**src/rtl/multiword_add_sequencer_pkg.sv**
```systemverilog
// Shared FSM encodings and default geometry for the multi-word add sequencer.
package multiword_add_sequencer_pkg;

    typedef enum logic [1:0] {
        ST_IDLE = 2'd0,
        ST_RUN  = 2'd1,
        ST_DONE = 2'd2
    } state_e;

    localparam int DEF_N     = 8;
    localparam int DEF_WORDS = 4;

endpackage

```
**src/rtl/ripple_carry_adder.sv**
```systemverilog
// N-bit ripple-carry adder; the single shared datapath of the sequencer.
module ripple_carry_adder #(
    parameter int N = 8
) (
    input  logic [N-1:0] a,
    input  logic [N-1:0] b,
    input  logic         cin,
    output logic [N-1:0] sum,
    output logic         cout
);

    logic [N:0] c;

    assign c[0] = cin;

    for (genvar i = 0; i < N; i++) begin : g_bit
        assign sum[i]   = a[i] ^ b[i] ^ c[i];
        assign c[i + 1] = (a[i] & b[i]) | (c[i] & (a[i] ^ b[i]));
    end

    assign cout = c[N];

endmodule

```
**src/rtl/multiword_add_sequencer.sv**
```systemverilog
// Adds WORDS x N-bit operands one word per cycle through one shared adder.
// Define MWADD_SUB_EN to add a 'sub' port selecting a - b.
module multiword_add_sequencer
    import multiword_add_sequencer_pkg::*;
#(
    parameter int N     = DEF_N,
    parameter int WORDS = DEF_WORDS
) (
    input  logic               clk,
    input  logic               rst,
    input  logic               in_valid,
    output logic               in_ready,
    input  logic [N*WORDS-1:0] a,
    input  logic [N*WORDS-1:0] b,
    input  logic               cin,
`ifdef MWADD_SUB_EN
    input  logic               sub,
`endif
    output logic               out_valid,
    input  logic               out_ready,
    output logic [N*WORDS-1:0] sum,
    output logic               cout,
    output logic               busy
);

    localparam int W  = N * WORDS;
    localparam int IW = (WORDS > 1) ? $clog2(WORDS) : 1;
    localparam logic [IW-1:0] LAST = IW'(WORDS - 1);

    state_e        state_q, state_d;
    logic [IW-1:0] idx_q, idx_d;
    logic          carry_q, carry_d;
    logic [W-1:0]  a_q, a_d;
    logic [W-1:0]  b_q, b_d;
    logic [W-1:0]  sum_q, sum_d;
    logic          cout_q, cout_d;
    logic          out_valid_q, out_valid_d;

    logic [N-1:0]  add_a, add_b, add_s;
    logic          add_co;

    assign add_a = a_q[idx_q*N +: N];

`ifdef MWADD_SUB_EN
    logic sub_q, sub_d;
    // Subtraction is a + ~b + 1: invert each B word, seed carry with 1.
    assign add_b = b_q[idx_q*N +: N] ^ {N{sub_q}};
`else
    assign add_b = b_q[idx_q*N +: N];
`endif

    ripple_carry_adder #(.N(N)) u_adder (
        .a    (add_a),
        .b    (add_b),
        .cin  (carry_q),
        .sum  (add_s),
        .cout (add_co)
    );

    always_comb begin
        state_d     = state_q;
        idx_d       = idx_q;
        carry_d     = carry_q;
        a_d         = a_q;
        b_d         = b_q;
        sum_d       = sum_q;
        cout_d      = cout_q;
        out_valid_d = out_valid_q;
`ifdef MWADD_SUB_EN
        sub_d       = sub_q;
`endif
        unique case (state_q)
            ST_IDLE: begin
                if (in_valid) begin
                    a_d     = a;
                    b_d     = b;
                    idx_d   = '0;
`ifdef MWADD_SUB_EN
                    sub_d   = sub;
                    carry_d = sub ? 1'b1 : cin;
`else
                    carry_d = cin;
`endif
                    state_d = ST_RUN;
                end
            end
            ST_RUN: begin
                sum_d[idx_q*N +: N] = add_s;
                carry_d = add_co;
                idx_d   = idx_q + 1'b1;
                if (idx_q == LAST) begin
                    idx_d       = '0;
                    cout_d      = add_co;
                    out_valid_d = 1'b1;
                    state_d     = ST_DONE;
                end
            end
            ST_DONE: begin
                if (out_ready) begin
                    out_valid_d = 1'b0;
                    state_d     = ST_IDLE;
                end
            end
            default: state_d = ST_IDLE;
        endcase
    end

    always_ff @(posedge clk) begin
        if (rst) begin
            state_q     <= ST_IDLE;
            idx_q       <= '0;
            carry_q     <= 1'b0;
            a_q         <= '0;
            b_q         <= '0;
            sum_q       <= '0;
            cout_q      <= 1'b0;
            out_valid_q <= 1'b0;
`ifdef MWADD_SUB_EN
            sub_q       <= 1'b0;
`endif
        end else begin
            state_q     <= state_d;
            idx_q       <= idx_d;
            carry_q     <= carry_d;
            a_q         <= a_d;
            b_q         <= b_d;
            sum_q       <= sum_d;
            cout_q      <= cout_d;
            out_valid_q <= out_valid_d;
`ifdef MWADD_SUB_EN
            sub_q       <= sub_d;
`endif
        end
    end

    assign in_ready  = (state_q == ST_IDLE);
    assign busy      = (state_q != ST_IDLE);
    assign out_valid = out_valid_q;
    assign sum       = sum_q;
    assign cout      = cout_q;

endmodule

```
**config.mk**
```make
export PLATFORM = asap7
export DESIGN_NAME = multiword_add_sequencer
export DESIGN_NICKNAME = d
export VERILOG_FILES = /design/src/rtl/multiword_add_sequencer_pkg.sv /design/src/rtl/ripple_carry_adder.sv /design/src/rtl/multiword_add_sequencer.sv
export SDC_FILE = /design/constraint.sdc
export NUM_CORES = 1
export LEC_CHECK = 0
export BUFFER_PORTS_ARGS = -buffer_cell BUFx2_ASAP7_75t_R
export CORE_ASPECT_RATIO = 0.7
export CORE_MARGIN = 2.5
export CORE_UTILIZATION = 61
export CORNER = TC
export CTS_CLUSTER_SIZE = 16
export DETAILED_ROUTE_END_ITERATION = 7
export PLACE_DENSITY = 0.87
export SETUP_SLACK_MARGIN = 10.0
export SYNTH_ARGS = -nofsm -noshare
export SYNTH_HDL_FRONTEND = slang
export SYNTH_HIERARCHICAL = 1
export SYNTH_MINIMUM_KEEP_SIZE = 0
export SYNTH_SLANG_ARGS = --single-unit
export TNS_END_PERCENT = 50
```
**constraint.sdc**
```tcl
# times in ps, capacitances in fF
create_clock -name clk -period 1210 [get_ports clk]
set_input_delay 60.5 -clock clk [delete_from_list [all_inputs] [get_ports clk]]
set_output_delay 60.5 -clock clk [all_outputs]
set_load 1 [all_outputs]
```
### After elaboration in Yosys (flattened, before gate mapping)

Cells that the tools add are included.

| storage, ports and cells | value |
|---|---|
| output and inout port bits | 36 |
| input port bits | 69 |
| flip-flop bits (word level) | 103 |
| word-level logic and storage cells | 82 |

| cells by class | value |
|---|---|
| shift operators | 4 |
| add/subtract/negate cells | 2 |
| bitwise gates (word level) | 40 |
| equal/unequal tests | 6 |
| muxes and demuxes | 13 |
| reduce and logical (&&, ||, !) cells | 9 |

Operators with widths:

| operator | count |
|---|---|
| variable part select 32 x 6 -> 8 bit | 2 |
| negator 5 -> 34 bit | 1 |
| variable shift 8 x 34 -> 32 bit, first input constant | 1 |
| variable part select 8 x 34 -> 32 bit | 1 |
| bitwise mux 32 bit | 1 |
| AND 1 bit | 16 |
| XOR 1 bit | 16 |
| 2-to-1 mux 2 bit | 5 |
| bitwise OR 1 bit | 8 |
| inequality test 2 bit, second input constant | 3 |
| one-hot mux 2 bit (3 select lines) | 1 |
| AND reduction 2 bit | 3 |
| AND reduction 3 bit | 2 |
| nonzero test 2 bit | 3 |
| equality test 2 bit, second input constant | 2 |
| one-hot mux 1 bit (2 select lines) | 2 |
| one-hot mux 2 bit (2 select lines) | 1 |
| 2-to-1 mux 1 bit | 3 |
| adder 2 x 1 -> 2 bit, second input constant | 1 |
| equality test 2 x 1 -> 1 bit, second input constant | 1 |
| logical NOT 2 bit | 1 |

### Longest topological paths before layout

Gate-level depths: netlist (run 1).

| logic depth | value |
|---|---|
| depth after elaboration | 19 |
| depth in mapped cells | 25 |
| mapped depth without buffers | 22 |

### Hierarchy

The synthesis (run 1) kept the hierarchy.

Modules (own cells, without submodules):

| module | cells each | seq. area each (sq um) | area each (sq um) | times used |
|---|---|---|---|---|
| multiword_add_sequencer | 541 | 30.035 | 69.634 | 1 |
| ripple_carry_adder | 24 | 0.000 | 2.799 | 1 |

### Least setup slack after synthesis (run 1)

Ideal clock, no wire load.

| timing | value |
|---|---|
| path kind | reg2reg |
| from | reg idx_q[0] |
| to | reg sum_q[23] (netlist: sum[23]) |
| slack | 594.7 ps |
| period minus slack after synthesis | 615.3 ps |
| data required time | 1192.0 ps |
| path buffers | 3 |
| arrival | 597.2 ps |
| cell stages (with the launch flop) | 25 |
| library setup time | 18.0 ps |
| cells stage by stage | DFFHQNx1 -> BUFx3 -> BUFx3 -> BUFx3 -> NOR2x1 -> AO21x1 -> AO21x1 -> FAx1 -> INVx3 -> FAx1 -> INVx3 -> FAx1 -> INVx3 -> FAx1 -> INVx3 -> FAx1 -> INVx3 -> FAx1 -> INVx3 -> FAx1 -> INVx3 -> FAx1 -> INVx3 -> AND2x2 -> OA21x2 |

| between the ends | value |
|---|---|
| word-level cells in the longest chain between the ends | 19 |
| elaborated cells between the ends (all ways) | 43 |
| classes of those cells | 1 x add/sub; 4 x shift; 1 x mux; 37 x bitwise |

Ends and longest elaborated chain:

| item | line | text |
|---|---|---|
| start: declaration | multiword_add_sequencer.sv:31 | `logic [IW-1:0] idx_q, idx_d;` |
| start signal: assignment | multiword_add_sequencer.sv:123 | `idx_q <= idx_d;` |
| variable part select 32 x 6 -> 8 bit (*) | multiword_add_sequencer.sv:49 | `assign add_b = b_q[idx_q*N +: N];` |
| net add_b[0] | multiword_add_sequencer.sv:39 | `logic [N-1:0] add_a, add_b, add_s;` |
| XOR 1 bit | ripple_carry_adder.sv:18 | `assign c[i + 1] = (a[i] & b[i]) \| (c[i] & (a[i] ^ b[i]));` |
| AND 1 bit | ripple_carry_adder.sv:18 |  |
| bitwise OR 1 bit (*) | ripple_carry_adder.sv:18 |  |
| AND 1 bit (*) | ripple_carry_adder.sv:18 |  |
| bitwise OR 1 bit (*) | ripple_carry_adder.sv:18 |  |
| AND 1 bit (*) | ripple_carry_adder.sv:18 |  |
| [... 5 more ...] | -- |  |
| AND 1 bit (*) | ripple_carry_adder.sv:18 |  |
| bitwise OR 1 bit (*) | ripple_carry_adder.sv:18 |  |
| AND 1 bit (*) | ripple_carry_adder.sv:18 |  |
| bitwise OR 1 bit (*) | ripple_carry_adder.sv:18 |  |
| XOR 1 bit (*) | ripple_carry_adder.sv:17 | `assign sum[i] = a[i] ^ b[i] ^ c[i];` |
| net add_s[7] | multiword_add_sequencer.sv:39 |  |
| variable part select 8 x 34 -> 32 bit (*) | multiword_add_sequencer.sv:88 | `sum_d[idx_q*N +: N] = add_s;` |
| bitwise mux 32 bit (*) | multiword_add_sequencer.sv:88 |  |
| end signal: assignment | multiword_add_sequencer.sv:127 | `sum_q <= sum_d;` |
| end: declaration | multiword_add_sequencer.sv:35 | `logic [W-1:0] sum_q, sum_d;` |

The timed path passes the listed nets; every way through them passes the cells marked *.
A chain may end at the register's enable or synchronous reset.

### Worst setup path in the final report (run 1)

| timing | value |
|---|---|
| from | reg idx_q[1] |
| to | reg sum_q[23] (netlist: sum[23]) |

The elaborated chain is that of the path after synthesis.

==> results by group, run 1 <==
Finish
  – P&R area growth vs syn: 9.381%
  – Ant diodes: 0
  – Util after Layout: 68.61%
  – Final nets: 712
  – Share of layout cells above drive strength 1: 40.31%

Worst setup path
  – Worst EP required: about 1300 ps
  – Critical-path cell list: INVx1 -> OA211x2 -> AO21x1 -> FAx1 -> INVx3 -> FAx1 -> INVx3 -> FAx1 -> INVx3 -> FAx1 -> INVx3 -> FAx1 -> INVx3 -> FAx1 -> INVx3 -> FAx1 -> INVx3 -> FAx1 -> INVx3 -> AND2x2 -> OA21x2
  – R2R setup slack: between 400 and 500 ps
  – RR Startpoint: idx_q[1]
  – Slowest cell delay on critical path: 116 ps
  – End of the critical path: sum[23]
  – R2r endpoint: sum[23]
  – Register-to-Register Path Depth: 21
  – Worst setup path startpoint: idx_q[1]
  – Arr. time, crit path: 788 ps
  – Crit. End Element: flop
  – Crit Path Category: flop to flop
  – Type of origin of the critical path: flop
  – Peak fanout along the critical path: 22
  – Critical Path Slowest Stage Cell: DFFHQNx1

Clock network
  – Worst-path clk slew: 32 ps
  – # H-tree levels: 3
  – CTS tree: built
  – CTS Buf Count: 9
  – Clk buf depth: 2
  – Clock Tree Root: BUFx4
  – Post-CTS Resized: 0
  – Cts hold-fix bufs: 0
  – Number of setup buffers added after CTS: 0
  – Clock sinks: around 100
  – Clock Latency Late Sink: 67 ps

Synth
  – Post-Syn Nets: about 640
  – Async SR Flop Fraction: 0%
  – Mean post-synth cell area: around 0.13 um2
  – Synth Cell Area: between 70 and 80 um2
  – Distinct cell type count of the synthesized netlist: 25
  – Cells after Synth: 565
  – Leading area contributor after synthesis: DFFHQNx1
  – FF+latch count, synth: between 100 and 150
  – Seq/Total Area, Yosys: between 40% and 50%
  – Synth warn: 33
  – Top cell type's share of synthesized area: about two fifths
  – Synth top area cells: DFFHQNx1 (41%), OA211x2 (15%), AO21x1 (8.0%), NAND2x1 (7.9%), INVx1 (4.4%)
  – Ys flop type: DFFHQNx1

Timing
  – Slew @ Worst Pin: roughly 320 ps
  – Final min period: between 700 and 800 ps
  – Setup violators final: 0
  – Fmax: 1368 MHz
  – RSZ-0062 raised after global routing: false
  – Final Cycle Share: around three fifths
  – Pins Over Slew Limit: 0
  – Worst Skew: 5.358 ps
  – Relative slew slack: 0.5623%
  – Worst setup margin: 479.1 ps
  – Setup_tns: 0 ps
  – Hold Fails Final Rpt: 0

Floorplan
  – Num ports: 105
  – Starting Density: about 63%
  – Die Span Y: between 10 and 15 um
  – Placeable Area: 115.5 um2
  – DIE AREA: approximately 250 um2
  – Rows: 33
  – Die W: 18.02 um

Detailed routing
  – Post-route ant nets: 0
  – Final wirelength: 1.569 mm
  – # DRC: 0
  – Vias: 5099
  – Iteration-0 DRC Markers: roughly 250
  – WL/cell: 2.222 um
  – First-pass detailed-route iteration total: 4
  – Vias/cell: slightly above 7

Pwr
  – Pwr/cell area: roughly 2800 nW/um2
  – Leak pwr: between 0.07 and 0.08 uW
  – Peak supply drop: 899.7 uV

Run status
  – Status: finished clean

GRT
  – Vias in the first global route: between 4000 and 5000
  – Overflow after GRT: 0
  – Gr usage total: 7.363%
  – Largest net degree at the start of global routing: 93
  – First-pass GRT wire length: 2.411 mm

Placed design
  – DP Wirelength: 1.179 mm
  – Pre-CTS setup slack: 483.6 ps
  – Port buffer count: 104
  – Gpl congestion: 0.5679

Worst hold path
  – Hold Path Class: primary input to flop

Job
  – MaxCap Viol Count: 0
[state kept, by name, indices dropped and copies added (netlist names)]
name	cells
carry_q	1
out_valid	1
idx_q	2
b_q	32
cout	1
sum	32
state_q	2
a_q	32
[critical path, delay by kind of cell, from the launching register on]
kind / cells / cell delay (ps)
buf+inv: 9 / 181
flops: 1 / 116
compound gates: 3 / 118
simple gates: 1 / 21
fa+ha+maj: 8 / 278
[power breakdown]
group / internal (uW) / switching (uW)
sequential: 108 / 4.78
clock: 32.4 / 33.5
combinational: 21.1 / 23.8
total: 162 / 62.1
[how the worst min path moves through the flow]
stage | to | startpoint | cells past startpoint
after global placement | sum[25] | sum[25] | 2
after detailed placement | sum[25] | sum[25] | 2
after global routing | state_q[1] | out_ready | 3
after CTS | state_q[1] | out_ready | 3
final | state_q[1] | out_ready | 3
after floorplan | sum[0] | sum[0] | 2
[cell type report]
class | instances | area (um2)
well taps | 66 | 1.925
fillers | 597 | 36.25
clock inverters | 2 | 0.1750
flip-flops and latches | 103 | 30.05
clock buffers | 14 | 1.997
repair buffers | 106 | 7.757
inverters | 90 | 4.461
multi-input cells | 325 | 32.86
[logic make-up (layout without fill, tap and decap cells)]
family                     count (synthesis)  count (layout)  share of synthesized area, %
and+or+nand+nor                          133             133                         16.36
adders and majority gates                  8               8                         2.254
AOI/OAI and AO/OA                        184             184                         26.75
DFF                                      103             103                         41.47
buffers and inverters                    137             212                         13.16
[layer usage]
metal	track usage [%]	vias to the layer above	wire [um]
M4	4.179	82	232
M7	0	-	0
M5	2.138	0	74
M6	0	0	0
M2	16.61	2660	574
M3	13.23	367	688
M1	-	1990	-
[cells in the final DEF, fill, tap and decap left out]
cell	synthesis	final
BUFx2	29	104
DFFHQNx1	103	102
OA211x2	92	92
INVx1	73	72
AO21x1	66	66
NAND2x1	65	65
NOR2x1	28	28
OR3x1	22	22
INVx3	16	17
OAI21x1	14	14
OA21x2	11	11
BUFx4	0	9
AND2x2	8	8
FAx1	8	8
AND3x1	3	3
OR2x2	2	2
BUFx10	0	2
BUFx4f	0	2
BUFx3	4	2
AND2x4	1	1
INVx2	0	1
INVx4	1	1
AND4x1	1	1
NAND2x2	1	1
AOI21x1	1	1
NOR2x2	1	1
AND4x2	1	1
BUFx24	0	1
INVx5	0	1
DFFHQNx2	0	1
[synthesized netlist by cell type, types with 3 or more instances]
master      n
AO21x1     66
BUFx2      29
DFFHQNx1  103
AND3x1      3
OA211x2    92
OA21x2     11
INVx3      16
NOR2x1     28
NAND2x1    65
BUFx12f     5
INVx1      73
AND2x2      8
OAI21x1    14
FAx1        8
BUFx6f      9
BUFx3       4
OR3x1      22
[through the flow]
stage | power (uW) | cell area [um2] | cells | hold slack, ps
4_1_cts | 224.3 | 79.23 | 706 | 15.67
2_1_floorplan | 155.8 | 72.43 | 565 | 61.35
3_5_place_dp | 162.2 | 77.06 | 690 | 62.50
5_1_grt | 229.6 | 79.23 | 706 | 15.21
3_3_place_gp | 161.6 | 77.06 | 690 | 62.63
6_report | 224.2 | 79.23 | 706 | 16.61
No activity file was read; power rests on OpenSTA's default activity.
==> run 2: changes to the inputs <==
--- a/config.mk
+++ b/config.mk
@@ -5,14 +5,15 @@
 export SDC_FILE = /design/constraint.sdc
 export NUM_CORES = 1
 export LEC_CHECK = 0
+export ABC_AREA = 1
 export BUFFER_PORTS_ARGS = -buffer_cell BUFx2_ASAP7_75t_R
 export CORE_ASPECT_RATIO = 0.7
 export CORE_MARGIN = 2.5
-export CORE_UTILIZATION = 61
+export CORE_UTILIZATION = 57
 export CORNER = TC
 export CTS_CLUSTER_SIZE = 16
 export DETAILED_ROUTE_END_ITERATION = 7
-export PLACE_DENSITY = 0.87
+export PLACE_DENSITY = 0.82
 export SETUP_SLACK_MARGIN = 10.0
 export SYNTH_ARGS = -nofsm -noshare
 export SYNTH_HDL_FRONTEND = slang
==> constraint.sdc (replaced) <==
# times in ps, capacitances in fF
create_clock -name clk -period 689 [get_ports clk]
set_input_delay 34.45 -clock clk [delete_from_list [all_inputs] [get_ports clk]]
set_output_delay 34.45 -clock clk [all_outputs]
set_load 1 [all_outputs]
==> results by group, run 2 <==
Pwr
  – Sequential fraction of design power: 49.5%
  – Combinational share of power: between 20% and 30%
  – Clock power frac: 26.9%
  – Net Switching: 123.5 uW
  – Pwr/cell area: 4028 nW/um2
  – Internal: 259.8 uW
  – Peak supply drop: 1596 uV
  – Switching Fraction: 32.22%
  – Leak pwr: between 0.08 and 0.09 uW

Worst setup path
  – Type of origin of the critical path: flop
  – Worst EP required: around 740 ps
  – Critical Path Slowest Stage Cell: DFFHQNx1
  – Slowest cell delay on critical path: 77 ps
  – Arr. time, crit path: 695 ps
  – Peak fanout along the critical path: 11
  – Critical-path cell list: INVx1 -> NOR2x2 -> AOI22x1 -> NAND2x1 -> FAx1 -> INVx3 -> FAx1 -> INVx3 -> FAx1 -> INVx3 -> FAx1 -> INVx3 -> FAx1 -> INVx3 -> FAx1 -> INVx3 -> FAx1 -> INVx3 -> FAx1 -> INVx3 -> NAND3x1 -> AOI21x1
  – Crit Path Category: flop to flop
  – Crit. End Element: flop

Clock network
  – Clock sinks: 103
  – CTS Buf Count: 9
  – Clock Tree Root: BUFx4
  – Clk buf depth: 2
  – Number of setup buffers added after CTS: 0
  – Clock Latency Late Sink: 67 ps
  – CTS tree: built
  – Worst-path clk slew: just over 30 ps
  – # H-tree levels: 3

Detailed routing
  – WL/cell: 1.951 um
  – Post-route ant nets: 0
  – First-pass detailed-route iteration total: 2
  – Iteration-0 DRC Markers: 99
  – M4 wire len: roughly 190 um
  – Final wirelength: ~1.7 mm
  – # DRC: 0
  – Vias/cell: 6.474
  – M2 Routed Length: 638 um
  – DR WL M3: 804 um
  – Vias: 5658

Synth
  – Cells after Synth: 646
  – Async SR Flop Fraction: 0%
  – Synth top cells by count: NAND2x1 (152), INVx1 (106), DFFHQNx1 (103)
  – Ys flop type: DFFHQNx1
  – FF+latch count, synth: 103
  – Count leader, synth: NAND2x1
  – Synth top area cells: DFFHQNx1 (37%), NAND2x1 (16%), AOI21x1 (14%), AOI22x1 (5.7%), INVx1 (5.7%)
  – Top cell type's share of synthesized area: 36.92%
  – Mean post-synth cell area: 0.1259 um2
  – Post-Syn Nets: 723
  – Leading area contributor after synthesis: DFFHQNx1
  – Distinct cell type count of the synthesized netlist: 22
  – Seq/Total Area, Yosys: 36.92%
  – Synth Cell Area: 81.34 um2
  – Synth warn: 33

Floorplan
  – Die Span Y: 15.00 um
  – DIE AREA: 289.1 um2
  – Placeable Area: approximately 140 um2
  – Rows: 36
  – Die W: ~19 um
  – Starting Density: roughly 60%
  – Num ports: 105

Finish
  – P&R area growth vs syn: 17.03%
  – Final nets: 874
  – Commonest non-fill, non-tap cell in the layout: BUFx2
  – Share of layout cells above drive strength 1: between 20% and 30%
  – Number of fill cells: ~700
  – Most frequent cells in the layout: BUFx2 (169), NAND2x1 (152), INVx1 (106), DFFHQNx1 (103), AOI21x1 (97)
  – Ant diodes: 0

Timing
  – Final Cycle Share: roughly 93%
  – Setup_tns: 0 ps
  – Final min period: 644.0 ps
  – Slew @ Worst Pin: 300.2 ps
  – Fmax: around 1600 MHz
  – Worst setup margin: 45.05 ps
  – RSZ-0062 raised after global routing: false
  – Setup violators final: 0
  – Hold Fails Final Rpt: 0
  – Relative slew slack: between 6 and 7%
  – Worst Skew: 4.883 ps
  – Pins Over Slew Limit: 0

Worst hold path
  – Hold Path Class: primary input to flop

GRT
  – Largest net degree at the start of global routing: 66
  – Vias in the first global route: 5481
  – Gr usage total: 7.268%
  – First-pass GRT wire length: 2.741 mm
  – Overflow after GRT: 0

Run status
  – Status: finished clean

Placed design
  – Pre-CTS setup slack: 34.05 ps
  – Port buffer count: between 100 and 150
  – Gpl congestion: 0.5498
  – DP Wirelength: between 1 and 1.5 mm

Job
  – MaxCap Viol Count: 0
## run 2: cell count changes after synthesis, moves of 19 or more
cell     before  now
NAND3x1       0   25
BUFx3         4   23
NAND2x1      65  152
OR3x1        22    1
OAI21x1      14   33
AO21x1       66    1
INVx1        73  106
OA211x2      92    0
AOI21x1       1   97
AOI22x1       0   32
## run 2: logic make-up after synthesis
group | after synthesis | share of synthesized area [%]
compound gates | 164 | 24.61
fa+ha+maj | 8 | 2.008
buf+inv | 166 | 11.81
flops | 103 | 36.92
simple gates | 205 | 24.65
## run 2: worst max-delay path: cells and delay by family (launching register included)
| kind | cells | cell delay [ps] |
|---|---|---|
| AND/OR/NAND/NOR | 3 | 72 |
| AO/OA/AOI/OAI | 2 | 42 |
| adder cells (fa/ha/maj) | 8 | 282 |
| buffers and inverters | 9 | 150 |
| flip-flops | 1 | 77 |
## run 2: layout make-up
| type | instances | area, um2 | area share [%] |
|---|---|---|---|
| clock buffers | 12 | 1.443 | 1.516 |
| inverters | 125 | 5.992 | 6.295 |
| clock inverters | 4 | 0.4228 | 0.4442 |
| well taps | 72 | 2.100 | 2.206 |
| multi-input cells | 377 | 41.76 | 43.87 |
| repair buffers | 181 | 13.44 | 14.12 |
| flip-flops and latches | 103 | 30.03 | 31.55 |
## run 2: power groups by stage
stage / logic [uW] / clock network (uW) / registers, uW
after floorplan: 69.6 / 0 / 197
after global placement: 82.5 / 0 / 197
after detailed placement: 83.5 / 0 / 198
after CTS: 90.0 / 104 / 190
after global routing: 94.8 / 109 / 190
final: 90.3 / 103 / 190
## run 2: path summary, 6_finish.rpt
path	start	endpoint	slack, ps	cells past startpoint
min	b[29]	b_q[29]	4	4
min reg2reg	sum[6]	sum[6]	62	3
max	idx_q[1]	sum[23]	45	22
max reg2reg	idx_q[1]	sum[23]	45	22
## run 2: timing repair
item,4_1_cts,5_1_grt
endpoints found under the hold margin,67,0
endpoints found under the setup margin,0,4
resized for setup,0,1
hold buffers,66,0
## run 2: layer usage
metal,track usage (%),vias up
M6,0,0
M1,-,2284
M3,14.11,304
M5,2.198,2
M4,3.110,72
M2,15.98,2996
M7,0,-
## run 2: through the flow
stage	instance area (um2)	hold slack (ps)	power (uW)	util [%]	std cells
floorplan	81.34	44.46	266.2	-	646
global placement	88.46	62.66	280.0	64.08	792
detailed placement	88.46	63.50	281.1	64.08	792
CTS	95.13	3.213	384.3	68.92	874
global route	95.19	0.7022	394.2	68.96	874
finish	95.19	4.430	383.4	68.96	874
==> run 3: changes to the inputs <==
==> constraint.sdc (replaced) <==
# times in ps, capacitances in fF
create_clock -name clk -period 690 [get_ports clk]
set_input_delay 69 -clock clk [delete_from_list [all_inputs] [get_ports clk]]
set_output_delay 69 -clock clk [all_outputs]
set_load 1 [all_outputs]
==> results by group, run 3 (same netlist as run 2, synthesis figures left out) <==
Finish
  – Most frequent cells in the layout: NAND2x1 (152), INVx1 (106), DFFHQNx1 (103), BUFx2 (103), AOI21x1 (97)
  – P&R area growth vs syn: 11.40%
  – Register area: 30.03 um2
  – Multi-input gate area in the final layout: between 40 and 50 um2
  – Final nets: 808
  – Final instance area: approximately 91 um2
  – Commonest non-fill, non-tap cell in the layout: NAND2x1
  – Share of layout cells above drive strength 1: 22.55%
  – Ant diodes: 0
  – Number of fill cells: around 730
  – Util after Layout: 65.64%

Worst setup path
  – End of the critical path: sum[23]
  – Worst EP required: 742 ps
  – Type of origin of the critical path: flop
  – Critical-path cell list: INVx1 -> NOR2x2 -> AOI22x1 -> NAND2x1 -> FAx1 -> INVx3 -> FAx1 -> INVx3 -> FAx1 -> INVx3 -> FAx1 -> INVx3 -> FAx1 -> INVx3 -> FAx1 -> INVx3 -> FAx1 -> INVx3 -> FAx1 -> INVx3 -> NAND3x1 -> AOI21x1
  – R2R setup slack: 49 ps
  – Arr. time, crit path: 693 ps
  – Crit Path Category: flop to flop
  – Worst setup path startpoint: idx_q[1]
  – WP buf/inv: 9
  – Critical Path Slowest Stage Cell: DFFHQNx1
  – Peak fanout along the critical path: 11
  – CP top delay family: adder cells
  – Slowest cell delay on critical path: 78 ps
  – R2r endpoint: sum[23]
  – WP depth: 22
  – Register-to-Register Path Depth: 22
  – Crit. End Element: flop
  – RR Startpoint: idx_q[1]

Detailed routing
  – First-pass detailed-route iteration total: 4
  – Iteration-0 DRC Markers: 61
  – Vias: 5361
  – WL/cell: 2.064 um
  – Post-route ant nets: 0
  – Vias/cell: 6.635
  – Final wirelength: 1.668 mm
  – # DRC: 0

GRT
  – Gr busiest metal: M2
  – Largest net degree at the start of global routing: 66
  – GRT M2 Usage: approximately 16%
  – GR Util M3: 13.20%
  – Vias in the first global route: 5177
  – First-pass GRT wire length: 2.630 mm
  – Gr usage total: under 10%
  – Overflow after GRT: 0
  – GRT M4 Usage: around 3.2%

Timing
  – Final min period: 641.0 ps
  – Hold Fails Final Rpt: 0
  – Worst Skew: 4.534 ps
  – Worst hold margin: 21.79 ps
  – Fmax: about 1600 MHz
  – Setup violators final: 0
  – Slew @ Worst Pin: 278.1 ps
  – Relative slew slack: 13.10%
  – Final Cycle Share: 92.90%
  – Setup_tns: 0 ps
  – Pins Over Slew Limit: 0
  – Worst setup margin: 49.00 ps
  – RSZ-0062 raised after global routing: false

Pwr
  – Leak pwr: 0.07680 uW
  – Pwr/cell area: 4266 nW/um2
  – Peak supply drop: 1521 uV

Clock network
  – # H-tree levels: 3
  – Clk buf depth: 2
  – Post-CTS Resized: 0
  – CTS tree: built
  – Clock sinks: slightly above 100
  – Clock Latency Late Sink: 68 ps
  – Clock Tree Root: BUFx4
  – CTS Buf Count: 9
  – Number of setup buffers added after CTS: 0
  – Cts hold-fix bufs: 0
  – Worst-path clk slew: 30 ps

Worst hold path
  – Worst Hold Depth: 3
  – Hold Path Class: primary input to flop

Floorplan
  – Die W: about 19 um
  – DIE AREA: 289.1 um2
  – Starting Density: between 50% and 60%
  – Die Span Y: between 10 and 15 um
  – Rows: 36
  – Num ports: 105
  – Placeable Area: 138.0 um2

Job
  – MaxCap Viol Count: 0

Placed design
  – DP Wirelength: 1.332 mm
  – Pre-CTS setup slack: 38.04 ps
  – Gpl congestion: 0.5495
  – Port buffer count: 104
  – DP Area: slightly below 90 um2

Run status
  – Status: finished clean
-- run 3: how the worst min path moves through the flow --
| stage | slack (ps) | end | from |
|---|---|---|---|
| final | 22 | a_q[4] | a[4] |
| after global routing | 16 | a_q[15] | a[15] |
| after CTS | 20 | a_q[5] | a[5] |
| after detailed placement | 64 | sum[6] | sum[6] |
| after global placement | 63 | sum[1] | sum[1] |
| after floorplan | 64 | out_valid | out_valid |
-- run 3: cell type report --
type | instances | area share [%]
clock buffer | 13 | 2.076
clock inverter | 3 | 0.2414
inverter | 125 | 6.613
multi-input combinational | 377 | 46.08
sequential | 103 | 33.15
tap | 72 | 2.317
timing repair buffer | 115 | 9.525
-- run 3: metrics by stage --
step | cells | power, uW
finish | 808 | 386.5
global route | 808 | 397.0
CTS | 808 | 387.5
detailed placement | 792 | 280.7
global placement | 792 | 279.6
floorplan | 646 | 265.8
-- run 3: tightest hold or removal path, stage by stage --
cell	delay, ps
BUFx2	15
NAND2x1	12
AOI21x1	10
-- run 3: where the power goes --
part / internal, uW / switching [uW] / total (uW)
registers: 187 / 3.08 / 190
logic: 25.9 / 57.9 / 83.9
clock network: 54.5 / 58.5 / 113
total: 267 / 120 / 387
-- run 3: per-layer routing --
layer	part of all wire, %	vias to the layer above	wire length, um
M4	11	68	186
M3	45	280	754
M1	-	2152	-
M5	4.9	0	82
M7	0	-	0
M6	0	0	0
M2	39	2861	644
